**config.mk**
```make
export PLATFORM = ihp-sg13g2
export DESIGN_NAME = sap_control_core
export DESIGN_NICKNAME = d
export VERILOG_FILES = /design/src/rtl/sap_pkg.sv /design/src/rtl/sap_alu.sv /design/src/rtl/sap_control_core.sv
export SDC_FILE = /design/constraint.sdc
export NUM_CORES = 1
export LEC_CHECK = 0
export BUFFER_PORTS_ARGS = -buffer_cell sg13g2_buf_4
export CELL_PAD_IN_SITES_DETAIL_PLACEMENT = 1
export CELL_PAD_IN_SITES_GLOBAL_PLACEMENT = 2
export CORE_ASPECT_RATIO = 1.75
export CORE_MARGIN = 20
export CORE_UTILIZATION = 36
export CTS_CLUSTER_SIZE = 7
export DETAILED_ROUTE_END_ITERATION = 12
export PLACE_DENSITY = 0.86
export SYNTH_ARGS = -nofsm -noshare
export SYNTH_HDL_FRONTEND = slang
export SYNTH_SLANG_ARGS = --single-unit
```
**constraint.sdc**
```tcl
create_clock -name clk -period 4.45 [get_ports clk]
set_clock_uncertainty 0.15 [all_clocks]
set_input_delay 0.6675 -clock clk [delete_from_list [all_inputs] [get_ports clk]]
set_output_delay 0.6675 -clock clk [all_outputs]
set_load 0.02 [all_outputs]
```
**src/rtl/sap_pkg.sv**
```systemverilog
// rtl/sap_pkg.sv - control word bit map, opcodes and microcode lookup for the SAP core
package sap_pkg;

   localparam int CW_W   = 16;
   localparam int STEP_W = 3;

   localparam int HALT              = 15;
   localparam int MEMORY_ADDRESS_IN = 14;
   localparam int RAM_IN            = 13;
   localparam int RAM_OUT           = 12;
   localparam int INSTR_OUT         = 11;
   localparam int INSTR_IN          = 10;
   localparam int A_IN              = 9;
   localparam int A_OUT             = 8;
   localparam int SUM_OUT           = 7;
   localparam int SUBTRACT          = 6;
   localparam int B_IN              = 5;
   localparam int OUTPUT_IN         = 4;
   localparam int COUNTER_ENABLE    = 3;
   localparam int COUNTER_OUT       = 2;
   localparam int JUMP              = 1;
   localparam int FLAGS_IN          = 0;

   localparam int FLAG_CARRY = 0;
   localparam int FLAG_ZERO  = 1;

   typedef enum logic [3:0] {
      OP_NOP = 4'd0,
      OP_LDA = 4'd1,
      OP_ADD = 4'd2,
      OP_SUB = 4'd3,
      OP_STA = 4'd4,
      OP_LDI = 4'd5,
      OP_JMP = 4'd6,
      OP_JC  = 4'd7,
      OP_JZ  = 4'd8,
      OP_OUT = 4'd14,
      OP_HLT = 4'd15
   } opcode_e;

   // Steps 0 and 1 are the shared fetch; opcodes 9..13 fall to the default and act as NOP.
   function automatic logic [CW_W-1:0] control_word_f(
      input logic [3:0]        opcode,
      input logic [STEP_W-1:0] step,
      input logic [1:0]        flags
   );
      logic [CW_W-1:0] cw;
      cw = '0;
      if (step == 3'd0) begin
         cw[COUNTER_OUT]       = 1'b1;
         cw[MEMORY_ADDRESS_IN] = 1'b1;
      end else if (step == 3'd1) begin
         cw[RAM_OUT]        = 1'b1;
         cw[INSTR_IN]       = 1'b1;
         cw[COUNTER_ENABLE] = 1'b1;
      end else begin
         case (opcode)
            OP_LDA: begin
               if (step == 3'd2) begin
                  cw[INSTR_OUT] = 1'b1; cw[MEMORY_ADDRESS_IN] = 1'b1;
               end else if (step == 3'd3) begin
                  cw[RAM_OUT] = 1'b1; cw[A_IN] = 1'b1;
               end
            end
            OP_ADD, OP_SUB: begin
               if (step == 3'd2) begin
                  cw[INSTR_OUT] = 1'b1; cw[MEMORY_ADDRESS_IN] = 1'b1;
               end else if (step == 3'd3) begin
                  cw[RAM_OUT] = 1'b1; cw[B_IN] = 1'b1;
               end else if (step == 3'd4) begin
                  cw[SUM_OUT]  = 1'b1;
                  cw[A_IN]     = 1'b1;
                  cw[FLAGS_IN] = 1'b1;
                  cw[SUBTRACT] = (opcode == OP_SUB);
               end
            end
            OP_STA: begin
               if (step == 3'd2) begin
                  cw[INSTR_OUT] = 1'b1; cw[MEMORY_ADDRESS_IN] = 1'b1;
               end else if (step == 3'd3) begin
                  cw[A_OUT] = 1'b1; cw[RAM_IN] = 1'b1;
               end
            end
            OP_LDI: begin
               if (step == 3'd2) begin
                  cw[INSTR_OUT] = 1'b1; cw[A_IN] = 1'b1;
               end
            end
            OP_JMP, OP_JC, OP_JZ: begin
               if (step == 3'd2 &&
                   ((opcode == OP_JMP) ||
                    (opcode == OP_JC && flags[FLAG_CARRY]) ||
                    (opcode == OP_JZ && flags[FLAG_ZERO]))) begin
                  cw[INSTR_OUT] = 1'b1; cw[JUMP] = 1'b1;
               end
            end
            OP_OUT: begin
               if (step == 3'd2) begin
                  cw[A_OUT] = 1'b1; cw[OUTPUT_IN] = 1'b1;
               end
            end
            OP_HLT: cw[HALT] = 1'b1;
            default: ;
         endcase
      end
      return cw;
   endfunction

endpackage

```
**src/rtl/sap_alu.sv**
```systemverilog
// rtl/sap_alu.sv - 8-bit adder/subtractor with registered {zero, carry} flags
module sap_alu
   import sap_pkg::*;
(
   input  logic       clk,
   input  logic       clear_n,
   input  logic [7:0] a,
   input  logic [7:0] b,
   input  logic       subtract,
   input  logic       flags_load,
   output logic [7:0] result,
   output logic [1:0] flags
);

   logic [8:0] sum;
   logic [7:0] b_eff;
   logic [1:0] flags_d, flags_q;

   // Subtraction is two's complement: invert b and inject the +1 as carry-in.
   always_comb begin
      b_eff = subtract ? ~b : b;
      sum   = {1'b0, a} + {1'b0, b_eff} + {8'd0, subtract};
   end

   assign result = sum[7:0];

   always_comb begin
      flags_d = flags_q;
      if (flags_load) begin
         flags_d[FLAG_CARRY] = sum[8];
         flags_d[FLAG_ZERO]  = (sum[7:0] == 8'd0);
      end
   end

   always_ff @(posedge clk or negedge clear_n) begin
      if (!clear_n) flags_q <= 2'b00;
      else          flags_q <= flags_d;
   end

   assign flags = flags_q;

endmodule

```
**src/rtl/sap_control_core.sv**
```systemverilog
// rtl/sap_control_core.sv - SAP CPU control core: IR, microstep sequencer, PC, ALU and bus drive
module sap_control_core
   import sap_pkg::*;
#(
   parameter int PC_WIDTH = 4,
   parameter int MAX_STEP = 4
) (
   input  logic        clk,
   input  logic        clear_n,
   input  logic [7:0]  a,
   input  logic [7:0]  b,
   input  logic [7:0]  bus_in,
   output logic [7:0]  bus_out,
   output logic        bus_oe,
   output logic [15:0] control_word,
   output logic [1:0]  flags
);

   logic [7:0]          ir_d, ir_q;
   logic [STEP_W-1:0]   step_d, step_q;
   logic [PC_WIDTH-1:0] pc_d, pc_q;
   logic [7:0]          alu_result;
   logic                halt;

   assign control_word = control_word_f(ir_q[7:4], step_q, flags);
   assign halt         = control_word[HALT];

   sap_alu u_alu (
      .clk        (clk),
      .clear_n    (clear_n),
      .a          (a),
      .b          (b),
      .subtract   (control_word[SUBTRACT]),
      .flags_load (control_word[FLAGS_IN] & ~halt),
      .result     (alu_result),
      .flags      (flags)
   );

   // HALT freezes every register, so the control word stays at the halt value until reset.
   always_comb begin
      ir_d   = ir_q;
      step_d = step_q;
      pc_d   = pc_q;
      if (!halt) begin
         step_d = (step_q == STEP_W'(MAX_STEP)) ? '0 : step_q + 3'd1;
         if (control_word[INSTR_IN]) ir_d = bus_in;
         if (control_word[JUMP])                pc_d = bus_in[PC_WIDTH-1:0];
         else if (control_word[COUNTER_ENABLE]) pc_d = pc_q + {{(PC_WIDTH-1){1'b0}}, 1'b1};
      end
   end

   always_ff @(posedge clk or negedge clear_n) begin
      if (!clear_n) begin
         ir_q   <= 8'd0;
         step_q <= '0;
         pc_q   <= '0;
      end else begin
         ir_q   <= ir_d;
         step_q <= step_d;
         pc_q   <= pc_d;
      end
   end

   always_comb begin
      bus_oe  = control_word[SUM_OUT] | control_word[INSTR_OUT] | control_word[COUNTER_OUT];
      bus_out = 8'd0;
      if (control_word[SUM_OUT])          bus_out = alu_result;
      else if (control_word[INSTR_OUT])   bus_out = {4'b0000, ir_q[3:0]};
      else if (control_word[COUNTER_OUT]) bus_out = {{(8-PC_WIDTH){1'b0}}, pc_q};
   end

endmodule

```
**ihp-sg13g2_excerpts/config.mk**
```make
# Excerpt of ihp-sg13g2/config.mk
# The design's config.mk overrides what is set with ?=.
export DONT_USE_CELLS += \
sg13g2_lgcp_1 \
sg13g2_sighold \
sg13g2_slgcp_1 \
sg13g2_dfrbp_2
export IO_PLACER_V ?= Metal2
export IO_PLACER_H ?= Metal3
export MIN_ROUTING_LAYER    ?= Metal2
export MAX_ROUTING_LAYER    ?= Metal5
```
**ihp-sg13g2_excerpts/tech.lef**
```lef
# Excerpt of ihp-sg13g2/lef/sg13g2_tech.lef
LAYER Metal1
  TYPE ROUTING ;
  DIRECTION HORIZONTAL ;
  PITCH 0.42 ;
  WIDTH 0.16 ;
END Metal1
LAYER Metal2
  TYPE ROUTING ;
  DIRECTION VERTICAL ;
  PITCH 0.48 ;
  WIDTH 0.20 ;
END Metal2
LAYER Metal3
  TYPE ROUTING ;
  DIRECTION HORIZONTAL ;
  PITCH 0.42 ;
  WIDTH 0.20 ;
END Metal3
LAYER Metal4
  TYPE ROUTING ;
  DIRECTION VERTICAL ;
  PITCH 0.48 ;
  WIDTH 0.20 ;
END Metal4
LAYER Metal5
  TYPE ROUTING ;
  DIRECTION HORIZONTAL ;
  PITCH 0.42 ;
  WIDTH 0.20 ;
END Metal5
# Excerpt of ihp-sg13g2/lef/sg13g2_stdcell.lef
SITE CoreSite
  CLASS CORE ;
  SIZE 0.48 BY 3.78 ;
END CoreSite
```
**ihp-sg13g2_excerpts/setRC.tcl**
```tcl
# Excerpt of ihp-sg13g2/setRC.tcl
# kohm/um and pF/um, for estimates until the routed wires are extracted.
set_layer_rc -layer Metal2 -resistance 2.53519E-03 -capacitance 1.69121E-04
set_layer_rc -layer Metal3 -resistance 1.54329E-03 -capacitance 1.82832E-04
set_layer_rc -layer Metal4 -resistance 6.31424E-04 -capacitance 1.66454E-04
set_layer_rc -layer Metal5 -resistance 6.84051E-04 -capacitance 8.57431E-05
set_wire_rc -signal -resistance 2.07259E-03 -capacitance 1.73072E-04
set_wire_rc -clock -resistance 2.48603E-03 -capacitance 1.44812E-04
```
**ihp-sg13g2_excerpts/cells.lib**
```liberty
/* Excerpt of the cell library that the flow read, with its values unchanged. Cells: for some kinds
   of gate, the type with the most total area after synthesis (run 1). Some cells of the worst setup
   path after synthesis (run 1) are included. Delay tables are given for some arcs of that path. The
   other tables are samples, cut to their first index points. Everything else is left out. */
/* ihp-sg13g2/lib/sg13g2_stdcell_typ_1p20V_25C.lib */
library (sg13g2_stdcell_typ_1p20V_25C) {
  delay_model : table_lookup;
  capacitive_load_unit (1,pf);
  leakage_power_unit : "1pW";
  time_unit : "1ns";
  voltage_unit : "1V";
  nom_temperature : 25;
  nom_voltage : 1.2;
  operating_conditions (sg13g2_stdcell_typ_1p20V_25C) {
    process : 1;
    temperature : 25;
    voltage : 1.2;
  }
  lu_table_template (TIMING_DELAY_7x7ds1) {
    variable_1 : input_net_transition;
    variable_2 : total_output_net_capacitance;
  }
  power_lut_template (passive_POWER_7x1ds1) {
    variable_1 : input_transition_time;
  }
  cell (sg13g2_buf_1) {
    area : 7.2576;
    pin (X) {
      direction : "output";
      function : "A";
      timing () {
        related_pin : "A";
        timing_sense : positive_unate;
        timing_type : combinational;
        cell_rise (TIMING_DELAY_7x7ds1) {
          index_1 ("0.0186, 0.0966, 0.174, 0.3294, 0.6408, 1.263, 2.5074");
          index_2 ("0.001, 0.0234, 0.039, 0.0648, 0.108, 0.18, 0.3");
          values ( \
            "0.0497009, 0.115315, 0.158891, 0.230819, 0.350969, 0.551218, 0.884669", \
            "0.0829743, 0.149228, 0.192875, 0.26469, 0.385024, 0.585176, 0.91895", \
            "0.103788, 0.170779, 0.214343, 0.286279, 0.406452, 0.606907, 0.940268", \
            "0.132908, 0.202704, 0.246186, 0.317797, 0.437829, 0.63809, 0.971759", \
            "0.172056, 0.249008, 0.292117, 0.363637, 0.483223, 0.683356, 1.01661", \
            "0.224761, 0.315172, 0.358203, 0.429152, 0.5489, 0.747993, 1.08054", \
            "0.295565, 0.406667, 0.45348, 0.525325, 0.64542, 0.845755, 1.1786" \
          );
        }
      }
    }
    pin (A) {
      direction : "input";
      capacitance : 0.00226339;
    }
  }
  cell (sg13g2_dfrbpq_1) {
    area : 48.9888;
    cell_leakage_power : 510.516;
    pin (Q) {
      direction : "output";
      function : "IQ";
    }
    pin (CLK) {
      direction : "input";
      capacitance : 0.00276968;
      internal_power () {
        rise_power (passive_POWER_7x1ds1) {
          index_1 ("0.0186, 0.0966");
          values ( \
            "0.0110468, 0.0106605" \
          );
        }
      }
    }
    pin (D) {
      direction : "input";
      capacitance : 0.00141962;
    }
    pin (RESET_B) {
      direction : "input";
      capacitance : 0.00508666;
    }
    ff (IQ,IQN) {
      clear : "RESET_B'";
      clocked_on : "CLK";
      next_state : "D";
    }
  }
  cell (sg13g2_mux2_1) {
    area : 18.144;
    cell_leakage_power : 246.339;
    pin (X) {
      direction : "output";
      function : "(!S*A0)+(S*A1)";
    }
    pin (A0) {
      direction : "input";
      capacitance : 0.00278055;
    }
    pin (A1) {
      direction : "input";
      capacitance : 0.00288461;
    }
    pin (S) {
      direction : "input";
      capacitance : 0.00505031;
    }
  }
  cell (sg13g2_nor4_2) {
    area : 21.7728;
    pin (Y) {
      direction : "output";
      function : "!(A+B+C+D)";
      timing () {
        related_pin : "C";
        timing_sense : negative_unate;
        timing_type : combinational;
        cell_rise (TIMING_DELAY_7x7ds1) {
          index_1 ("0.0186, 0.0966, 0.174, 0.3294, 0.6408, 1.263, 2.5074");
          index_2 ("0.001, 0.0468, 0.078, 0.1296, 0.216, 0.36, 0.6");
          values ( \
            "0.0914896, 0.366506, 0.550948, 0.855455, 1.36546, 2.2153, 3.6316", \
            "0.115165, 0.392629, 0.577629, 0.883228, 1.39341, 2.24354, 3.6603", \
            "0.13108, 0.416917, 0.602156, 0.908036, 1.41844, 2.26848, 3.6865", \
            "0.153907, 0.466131, 0.653109, 0.959166, 1.47017, 2.32141, 3.73868", \
            "0.184139, 0.555214, 0.753106, 1.06475, 1.57717, 2.42881, 3.84633", \
            "0.230443, 0.693614, 0.92144, 1.25852, 1.78741, 2.64101, 4.05772", \
            "0.308915, 0.898428, 1.17894, 1.57503, 2.16212, 3.05847, 4.48963" \
          );
        }
      }
    }
    pin (A) {
      direction : "input";
      capacitance : 0.00575888;
    }
    pin (B) {
      direction : "input";
      capacitance : 0.00571716;
    }
    pin (C) {
      direction : "input";
      capacitance : 0.00567206;
    }
    pin (D) {
      direction : "input";
      capacitance : 0.00553397;
    }
  }
  cell (sg13g2_xnor2_1) {
    area : 14.5152;
    cell_leakage_power : 194.767;
    pin (Y) {
      direction : "output";
      function : "!(A^B)";
    }
    pin (A) {
      direction : "input";
      capacitance : 0.00562179;
    }
    pin (B) {
      direction : "input";
      capacitance : 0.00508831;
    }
  }
}
```
## Cells and area after synthesis (run 1), for the excerpt's cell types

Cells by type:

| cell type | number | area (sq um) |
|---|---|---|
| dfrbpq_1 | 17 | 832.8 |
| mux2_1 | 16 | 290.3 |
| xnor2_1 | 20 | 290.3 |
| buf_1 | 16 | 116.1 |
| nor4_2 | 1 | 21.8 |
| other types (28) | 219 | 2062.7 |
| total | 289 | 3614.0 |

## Worst setup path after synthesis (run 1), arc by arc

No wires, ideal clock.

- Kind: input-to-output
- Input arrival: 0.6675 ns

Arc by arc:

| cell type | arc | transitions | slew at the input (ns) | load (pF) | cell delay (ns) |
|---|---|---|---|---|---|
| buf_1 | A -> X | rise -> rise | 0.0000 | 0.0299 | 0.1253 |
| nand2_1 | B -> Y | rise -> fall | 0.1296 | 0.0027 | 0.0745 |
| nor4_1 | D -> Y | fall -> rise | 0.0413 | 0.0060 | 0.1393 |
| o21ai_1 | A1 -> Y | rise -> fall | 0.1644 | 0.0054 | 0.1103 |
| and2_1 | A -> X | fall -> fall | 0.0672 | 0.0030 | 0.0825 |
| a22oi_1 | A2 -> Y | fall -> rise | 0.0224 | 0.0121 | 0.1278 |
| a22oi_1 | A1 -> Y | rise -> fall | 0.1475 | 0.0119 | 0.1462 |
| nor3_2 | A -> Y | fall -> rise | 0.1119 | 0.0110 | 0.1433 |
| mux2_1 | S -> X | rise -> fall | 0.1134 | 0.0088 | 0.1996 |
| nor4_2 | C -> Y | fall -> rise | 0.0520 | 0.0023 | 0.1093 |
| nand2b_1 | A_N -> Y | rise -> rise | 0.0924 | 0.0200 | 0.1396 |

- Data arrival time: 2.0651 ns
- Data required time: 3.6325 ns
- Slack: 1.5674 ns

==> impl_metrics.env, run 1 <==
export IMPL_slew_violations=0
export IMPL_tightest_slew_ns=0.5188
export IMPL_rsz0062_at_grt="no"
export IMPL_p_leak_nw=322.6
export IMPL_ys_ff_latch=17
export IMPL_antenna_found_initial=0
export IMPL_min_period_ns=3.441
export IMPL_via_per_inst=6.432
export IMPL_crit_path_start_kind="register"
export IMPL_p_per_area_mw_per_mm2=215.2
export IMPL_drt_iter0_markers=139
export IMPL_yosysWarnings=1
export IMPL_required_ns=3.63
export IMPL_timing_fmax_ghz=0.2906
export IMPL_crit_chain="or2_1, or4_1, buf_1, mux2_1, and3_1, a221oi_1, a22oi_1, nor3_2, mux2_1, nor4_2, nand2b_1, buf_4"
export IMPL_ctsResizeCount=0
export IMPL_cp_common_cell="mux2_1"
export IMPL_clock_sinks=17
export IMPL_synth_top_cell_by_area="dfrbpq_1"
export IMPL_worstSetupEndpointType="output port"
export IMPL_cp_data_arrival_time_ns=2.62
export IMPL_drcViolationCount=0
export IMPL_cts_tree="built"
export IMPL_grt_start_max_net_pins=9
export IMPL_cts_buffers=5
export IMPL_cp_max_fo=8
export IMPL_num_vias=2219
export IMPL_worstHoldPathType="register to register"
export IMPL_grt_usage=0.07168
export IMPL_max_slew_margin_rel=0.7931
export IMPL_rows=34
export IMPL_setup_viol=0
export IMPL_wl_um=9875
export IMPL_clock_latency_ns=0.19
export IMPL_final_common_cell="buf_4"
export IMPL_ir_drop_v=0.0009225
export IMPL_postCtsSetupRepairBufs=0
export IMPL_die_h_um=172.6
export IMPL_first_pass_iters=4
export IMPL_antenna_cells=0
export IMPL_core_area_mm2=0.009685
export IMPL_drv_fanout=0
export IMPL_place_ws_ns=1.181
export IMPL_area_growth_syn_to_layout_pct=21.44
export IMPL_htree_num_levels=2
export IMPL_syn_inst=289
export IMPL_avgRoutedWirePerCell_um=28.62
export IMPL_nWellTaps=0
export IMPL_syn_num_nets=315
export IMPL_final_hold_violation_count=0
export IMPL_place_congestion=0.5449
export IMPL_die_w_um=115.7
export IMPL_worst_slack_ns=1.009
export IMPL_hold_buffers=0
export IMPL_clockBufferDepth=2
export IMPL_finalNetCount=370
export IMPL_status="finished clean"
export IMPL_final_cell_mix="buf_4, nor2_1, o21ai_1"
export IMPL_cpPeakStageDelay_ns=0.30
export IMPL_io_pins=53
export IMPL_worstSetupPathType="register to output port"
export IMPL_path_clk_slew_ns=0.04
export IMPL_syn_avg_cell_area_um2=12.51
export IMPL_drtAntennaViolNets=0
export IMPL_maxCapViolations=0
export IMPL_grt_pass1_vias=2260
export IMPL_synth_top_area_share=0.2304
export IMPL_dp_hpwl_um=8302
export IMPL_finalSetupTns_ns=0
export IMPL_syn_cell_area_mm2=0.003614
export IMPL_layout_drive_gt1_share=0.1826
export IMPL_fp_dieArea_mm2=0.01997
export IMPL_start_util=0.3732
export IMPL_portBuffers=52
export IMPL_grt_pass1_wl_um=15700
export IMPL_yosysSeqAreaShare=0.2304
export IMPL_ys_types=33
export IMPL_cts_root_buf="buf_4"
export IMPL_finalCritPeriodShare=0.7732
export IMPL_crit_slowest_cell="or4_1"
export IMPL_grt_overflow=0
export IMPL_synth_area_leaders="dfrbpq_1, mux2_1, xnor2_1, o21ai_1, nor2_1"
[kinds of logic (layout without fill, tap and decap cells)]
logic type / after synthesis / after routing / synth area share
AO/OA/AOI/OAI: 69 / 69 / 0.1897
XOR/XNOR: 26 / 26 / 0.1044
buffers and inverters: 36 / 92 / 0.07782
flip-flops: 17 / 17 / 0.2304
multiplexers: 16 / 16 / 0.08033
AND/OR/NAND/NOR: 125 / 125 / 0.3173
[area by class of cell]
cell class	instances	area, µm²
clock buffers	5	72.58
clock inverters	3	16.33
fillers	736	5296
inverters	15	88.91
multi-input cells	236	2500
flip-flops and latches	17	832.8
repair buffers	69	878.2
[metrics by stage]
step / utilization / hold slack (ns) / cells / area [µm²] / total power, mW
2_1_floorplan: - / 0.1496 / 289 / 3614 / 0.6759
3_3_place_gp: 0.4440 / 0.1513 / 337 / 4300 / 0.8574
3_5_place_dp: 0.4440 / 0.1570 / 337 / 4300 / 0.8637
4_1_cts: 0.4532 / 0.1699 / 345 / 4389 / 0.9515
5_1_grt: 0.4532 / 0.1867 / 345 / 4389 / 1.012
6_report: 0.4532 / 0.1599 / 345 / 4389 / 0.9446
[power breakdown]
part | switching, mW | internal, mW | total [mW]
registers | 0.0475 | 0.313 | 0.360
clock network | 0.0423 | 0.0434 | 0.0859
logic | 0.271 | 0.227 | 0.498
[cells in the mapped netlist]
library cell,n
nand2b_1,11
nand3b_1,1
buf_4,3
or4_1,3
and3_1,1
a21oi_1,23
and2_1,9
nor3_1,5
nor4_1,7
or3_1,2
nand3_1,13
a21o_1,2
a22oi_1,8
buf_2,1
inv_4,1
buf_8,1
nor3_2,3
xnor2_1,20
o21ai_1,29
nand4_1,7
inv_1,13
mux2_1,16
a221oi_1,7
nor4_2,1
nor2_1,29
nor2b_1,6
xor2_1,6
nand2_1,17
dfrbpq_1,17
buf_1,16
inv_2,1
or2_1,9
and4_1,1
[per-layer routing]
metal,up-vias,global-route usage,wire (µm)
Metal1,1143,-,-
Metal2,1030,0.2213,5953
Metal3,46,0.08641,3615
Metal4,0,0.0007466,306
Metal5,-,0,0
[final timing paths]
| kind | cells past startpoint | startpoint | slack, ns | endpoint |
|---|---|---|---|---|
| worst max register to register | 11 | ir_q[7] | 1.88 | u_alu.flags[1] |
| worst max-delay path | 12 | ir_q[7] | 1.01 | bus_out[7] |
| worst min-delay path | 2 | u_alu.flags[1] | 0.16 | u_alu.flags[1] |
| max in group asynchronous | 3 | clear_n | 3.13 | ir_q[5] |
| worst min register to register | 2 | u_alu.flags[1] | 0.16 | u_alu.flags[1] |
| min in group asynchronous | 1 | clear_n | 0.53 | step_q[2] |
[registers in the layout (all words and copies together), names as in the netlist]
name / cells
step_q: 3
pc_q: 4
u_alu.flags: 2
ir_q: 8
[critical path, delay by kind of cell (launching register included)]
family          cells  cell delay (ns)
buf+inv             2             0.32
flops               1             0.23
simple gates        6             1.00
mux                 2             0.40
compound gates      2             0.46
Power figures use the tool's default switching activity.
==> run 2: changes to the inputs <==
CORE_UTILIZATION = 33   (was 36)
PLACE_DENSITY = 0.8   (was 0.86)
clock period = 3.4 ns   (was 4.45 ns; I/O delays follow)
==> run 2 against run 1 <==
Net effect:
- via count is 0.86% lower
- sequential cell count stayed put
- combinational power rose by 32%
- critical path type unchanged
==> impl_metrics.env, run 2 (synthesis results as in run 1) <==
export IMPL_status="finished clean"
export IMPL_path_clk_slew_ns=0.04
export IMPL_portBuffers=52
export IMPL_postCtsSetupRepairBufs=0
export IMPL_switchingPower_uw=476.4
export IMPL_worst_slack_ns=0.2395
export IMPL_grt_pass1_vias=2179
export IMPL_first_pass_iters=4
export IMPL_avgRoutedWirePerCell_um=28.69
export IMPL_cp_max_fo=8
export IMPL_io_pins=53
export IMPL_crit_slowest_cell="or4_1"
export IMPL_metal2_usage=0.2009
export IMPL_dp_cells=337
export IMPL_p_per_area_mw_per_mm2=282.6
export IMPL_setup_viol=0
export IMPL_top_regs="ir_q x8, pc_q x4, step_q x3"
export IMPL_htree_num_levels=2
export IMPL_ir_drop_v=0.001238
export IMPL_num_vias=2200
export IMPL_grt_pass1_wl_um=15000
export IMPL_nWellTaps=0
export IMPL_final_hold_violation_count=0
export IMPL_top_usage_layer="Metal2"
export IMPL_final_common_cell="buf_4"
export IMPL_drv_fanout=0
export IMPL_place_congestion=0.5287
export IMPL_required_ns=2.74
export IMPL_antenna_found_initial=0
export IMPL_area_growth_syn_to_layout_pct=21.44
export IMPL_fp_dieArea_mm2=0.02125
export IMPL_top_register="ir_q"
export IMPL_clockBufferDepth=2
export IMPL_clock_sinks=17
export IMPL_cts_tree="built"
export IMPL_timing_fmax_ghz=0.3164
export IMPL_whs_ns=0.1629
export IMPL_drtAntennaViolNets=0
export IMPL_internal_power_uw=763.8
export IMPL_drt_iter0_markers=111
export IMPL_rsz0062_at_grt="no"
export IMPL_antenna_cells=0
export IMPL_finalSetupTns_ns=0
export IMPL_die_w_um=119.1
export IMPL_via_per_inst=6.377
export IMPL_worstSetupPathType="register to output port"
export IMPL_finalCritPeriodShare=0.9296
export IMPL_p_seq_frac=0.379
export IMPL_drcViolationCount=0
export IMPL_crit_chain="nand2b_1, or4_1, mux2_1, nand3_1, a22oi_1, a22oi_1, nor3_2, mux2_1, nor4_2, nand2b_1, buf_4"
export IMPL_worstHoldPathType="register to register"
export IMPL_final_cell_mix="buf_4, nor2_1, o21ai_1"
export IMPL_fin_cells=345
export IMPL_maxCapViolations=0
export IMPL_tightest_slew_ns=0.5455
export IMPL_grt_overflow=0
export IMPL_critPathTopFamily="simple AND/OR/NAND/NOR gates"
export IMPL_clock_latency_ns=0.19
export IMPL_switching_share=0.3840
export IMPL_cpPeakStageDelay_ns=0.35
export IMPL_die_h_um=178.4
export IMPL_min_period_ns=3.160
export IMPL_combPwrFrac=0.531
export IMPL_grt_start_max_net_pins=9
export IMPL_grtUsagemetal4=0
export IMPL_power_mw=1.241
export IMPL_cts_buffers=5
export IMPL_cts_root_buf="buf_4"
export IMPL_worstSetupEndpointType="output port"
export IMPL_p_clk_frac=0.090
export IMPL_largest_reg_flops=8
export IMPL_place_ws_ns=0.3331
export IMPL_ctsResizeCount=0
export IMPL_hold_buffers=0
export IMPL_crit_path_start_kind="register"
export IMPL_max_slew_margin_rel=0.7824
export IMPL_fill_cells=784
export IMPL_cp_data_arrival_time_ns=2.50
export IMPL_p_leak_nw=368.5
export IMPL_start_util=0.3470
export IMPL_dp_hpwl_um=8466
export IMPL_use_metal3=0.07722
export IMPL_slew_violations=0
export IMPL_cp_buffers_inverters=1
export IMPL_finalNetCount=370
export IMPL_core_area_mm2=0.01041
export IMPL_layout_drive_gt1_share=0.1826
export IMPL_rows=35
export IMPL_wl_um=9898
export IMPL_grt_usage=0.06530
## run 2: cell counts in the layout (fill, tap and decap cells not counted)
Identical to the previous run, type by type.
## run 2: layout make-up
type	instances	area (µm²)	share of cell area
multi-input combinational	236	2500	0.5697
sequential	17	832.8	0.1897
inverter	15	88.91	0.02026
timing repair buffer	69	878.2	0.2001
clock inverter	3	16.33	0.003721
clock buffer	5	72.58	0.01654
## run 2: power groups by stage
stage | registers (mW) | logic (mW) | clock network, mW
floorplan | 0.454 | 0.430 | 0
global placement | 0.471 | 0.659 | 0
detailed placement | 0.476 | 0.663 | 0
CTS | 0.471 | 0.667 | 0.113
global route | 0.479 | 0.724 | 0.123
finish | 0.470 | 0.659 | 0.112
## run 2: worst min-delay path: stages (launching register included)
cell and delay, ns:
dfrbpq_1 0.20, nand2_1 0.04, o21ai_1 0.04
## run 2: path summary, 6_finish.rpt
check / start / to / slack, ns / cells past startpoint
max: step_q[2] / bus_out[7] / 0.24 / 11
max reg2reg: step_q[2] / u_alu.flags[1] / 0.92 / 10
min reg2reg: u_alu.flags[0] / u_alu.flags[0] / 0.16 / 2
min: u_alu.flags[0] / u_alu.flags[0] / 0.16 / 2
max in group asynchronous: clear_n / pc_q[3] / 2.23 / 3
min in group asynchronous: clear_n / step_q[0] / 0.36 / 1
## run 2: stage by stage
| stage | cell area (µm²) | utilization |
|---|---|---|
| floorplan | 3614 | - |
| global placement | 4300 | 0.4129 |
| detailed placement | 4300 | 0.4129 |
| CTS | 4389 | 0.4214 |
| global route | 4389 | 0.4214 |
| finish | 4389 | 0.4214 |
## run 2: metal layers
metal | part of all wire | wire length (µm)
Metal2 | 0.61 | 6009
Metal4 | 0.029 | 283
Metal3 | 0.36 | 3591
Metal5 | 0.0013 | 13
==> run 3: changes to the inputs <==
CORE_MARGIN = default   (was 20)
CORE_UTILIZATION = 34   (was 33)
MAX_ROUTING_LAYER = Metal4   (was default)
PLACE_DENSITY = 0.81   (was 0.8)
SYNTH_HIERARCHICAL = 1   (was default)
==> run 3 against run 2 <==
Net effect:
- cell count down 6.1%
- register-to-register slack better by 0.09 ns
- wire length decreased by 7.2%
- largest power group unchanged
- die area down 9.2%
- largest cell class unchanged
- highest routed layer is now Metal4
- critical endpoint is now bus_out[6]
- sequential power decreased by 3%
- first-iteration DRC count grew 1.8%
- clock-buffer cell count did not move
==> impl_metrics.env, run 3 <==
export IMPL_worst_slack_ns=0.3895
export IMPL_internal_power_uw=764.6
export IMPL_reg2reg_depth=12
export IMPL_switchingPower_uw=456.1
export IMPL_ys_types=37
export IMPL_grt_pass1_vias=2060
export IMPL_largest_reg_flops=8
export IMPL_rsz0062_at_grt="no"
export IMPL_via_per_inst=6.309
export IMPL_clockBufferDepth=2
export IMPL_grt_pass1_wl_um=14060
export IMPL_critPathTopFamily="simple AND/OR/NAND/NOR gates"
export IMPL_cts_tree="built"
export IMPL_finalCritPeriodShare=0.8854
export IMPL_hold_buffers=0
export IMPL_dp_hpwl_um=7819
export IMPL_min_to="ir_q[2]"
export IMPL_top_register="ir_q"
export IMPL_syn_cell_area_mm2=0.003598
export IMPL_max_slew_margin_rel=0.8297
export IMPL_worstSetupPathType="register to output port"
export IMPL_core_area_mm2=0.01022
export IMPL_setup_viol=0
export IMPL_antenna_found_initial=0
export IMPL_drcViolationCount=0
export IMPL_cp_data_arrival_time_ns=2.35
export IMPL_postCtsSetupRepairBufs=0
export IMPL_synth_top_area_share=0.2315
export IMPL_cp_depth=14
export IMPL_slew_violations=0
export IMPL_io_pins=53
export IMPL_clock_sinks=17
export IMPL_portBuffers=52
export IMPL_drtAntennaViolNets=0
export IMPL_grt_usage=0.09204
export IMPL_fin_util=0.4153
export IMPL_status="finished clean"
export IMPL_drv_fanout=0
export IMPL_p_per_area_mw_per_mm2=287.6
export IMPL_p_leak_nw=364.9
export IMPL_fill_cells=780
export IMPL_finalSetupTns_ns=0
export IMPL_syn_num_nets=298
export IMPL_hold_path_cell_count=1
export IMPL_cpPeakStageDelay_ns=0.23
export IMPL_grt_start_max_net_pins=9
export IMPL_crit_chain="nand2b_1, nor4_2, and2_1, buf_1, or2_1, a21o_1, nand4_1, nand3_1, a21oi_1, or2_1, a22oi_1, xnor2_1, and2_1, buf_4"
export IMPL_wl_metal2_um=5695
export IMPL_ctsResizeCount=0
export IMPL_wl_metal3_um=3038
export IMPL_area_growth_syn_to_layout_pct=18.00
export IMPL_avgRoutedWirePerCell_um=28.35
export IMPL_whs_ns=0.1695
export IMPL_cp_buffers_inverters=2
export IMPL_drt_iter0_markers=113
export IMPL_combPwrFrac=0.538
export IMPL_final_common_cell="buf_4"
export IMPL_start_util=0.3519
export IMPL_required_ns=2.74
export IMPL_antenna_cells=0
export IMPL_syn_inst=272
export IMPL_cts_root_buf="buf_4"
export IMPL_first_pass_iters=4
export IMPL_clock_latency_ns=0.19
export IMPL_rows=35
export IMPL_min_period_ns=3.010
export IMPL_tightest_slew_ns=0.4270
export IMPL_num_vias=2044
export IMPL_die_w_um=112.8
export IMPL_p_clk_frac=0.090
export IMPL_min_delay_start="ir_q[2]"
export IMPL_ys_ff_latch=17
export IMPL_worstSetupEndpointType="output port"
export IMPL_switching_share=0.3735
export IMPL_crit_slowest_cell="dfrbpq_1"
export IMPL_place_congestion=0.5944
export IMPL_synth_area_leaders="dfrbpq_1, mux2_1, xnor2_1, xor2_1, o21ai_1"
export IMPL_yosys_top_cells_count="nor2_1, o21ai_1, dfrbpq_1, inv_1, xnor2_1"
export IMPL_layout_drive_gt1_share=0.2068
export IMPL_maxCapViolations=0
export IMPL_top_regs="ir_q x8, pc_q x4, step_q x3"
export IMPL_fp_dieArea_mm2=0.01929
export IMPL_worstHoldPathType="register to register"
export IMPL_die_h_um=171.1
export IMPL_r2r_start="step_q[2]"
export IMPL_timing_fmax_ghz=0.3322
export IMPL_synthFlopType="dfrbpq_1"
export IMPL_grt_overflow=0
export IMPL_metal4WireLength_um=453
export IMPL_final_cell_mix="buf_4, inv_1, nor2_1, o21ai_1, buf_1"
export IMPL_finalNetCount=349
export IMPL_crit_path_start_kind="register"
export IMPL_r2r_end="u_alu/flags[1]"
export IMPL_power_mw=1.221
export IMPL_syn_avg_cell_area_um2=13.23
export IMPL_synth_top_cell_by_area="dfrbpq_1"
export IMPL_wl_um=9187
export IMPL_htree_num_levels=2
export IMPL_final_hold_violation_count=0
export IMPL_p_seq_frac=0.372
export IMPL_yosysWarnings=4
export IMPL_place_ws_ns=0.5984
export IMPL_r2r_slack_ns=1.01
export IMPL_path_clk_slew_ns=0.04
export IMPL_nWellTaps=0
export IMPL_ir_drop_v=0.0007146
export IMPL_yosysSeqAreaShare=0.2315
export IMPL_cp_max_fo=7
export IMPL_cts_buffers=5
## run 3: cell types whose count changed after synthesis, sizes merged, moves of 6 or more
cell / delta
o21ai: -11
nor2: -10
xor2: +7
a21o: +6
nand3: -6
a21oi: -9
## run 3: how the worst max path moves through the flow
| stage | from | to |
|---|---|---|
| finish | step_q[2] | bus_out[6] |
| floorplan | ir_q[6] | bus_out[6] |
| detailed placement | ir_q[5] | bus_out[7] |
| global route | ir_q[5] | bus_out[7] |
| CTS | ir_q[5] | bus_out[6] |
| global placement | b[0] | bus_out[6] |
## run 3: per-stage QoR
stage          std cells  instance area (µm²)
6_report             324                 4246
5_1_grt              324                 4246
4_1_cts              324                 4246
3_5_place_dp         316                 4157
3_3_place_gp         316                 4157
2_1_floorplan        272                 3598
## run 3: power groups by stage
stage | Clock (mW) | Combinational (mW) | Sequential (mW)
after floorplan | 0 | 0.481 | 0.441
after global placement | 0 | 0.650 | 0.457
after detailed placement | 0 | 0.662 | 0.459
after CTS | 0.112 | 0.665 | 0.456
after global routing | 0.123 | 0.722 | 0.466
final | 0.109 | 0.657 | 0.455
## run 3: logic make-up (layout without fill, tap and decap cells)
logic type | Yosys count | count (layout) | synth area share
flops | 17 | 17 | 0.2315
buf+inv | 44 | 96 | 0.1185
mux | 14 | 14 | 0.07061
simple gates | 111 | 111 | 0.2961
compound gates | 58 | 58 | 0.1704
xor+xnor | 28 | 28 | 0.1130
## run 3: cell type report
class / count / area, µm² / share of cell area
Sequential cell: 17 / 832.8 / 0.1962
Timing Repair Buffer: 70 / 885.4 / 0.2085
Clock buffer: 5 / 72.58 / 0.01709
Multi-Input combinational cell: 211 / 2339 / 0.5509
Inverter: 18 / 99.79 / 0.02350
Clock inverter: 3 / 16.33 / 0.003846
## run 3: per-layer routing
metal,vias to the layer above,track usage,share of wire
Metal3,52,0.07533,0.33
Metal5,-,-,0
Metal4,0,0,0.049
Metal1,1055,-,-
Metal2,937,0.2058,0.62
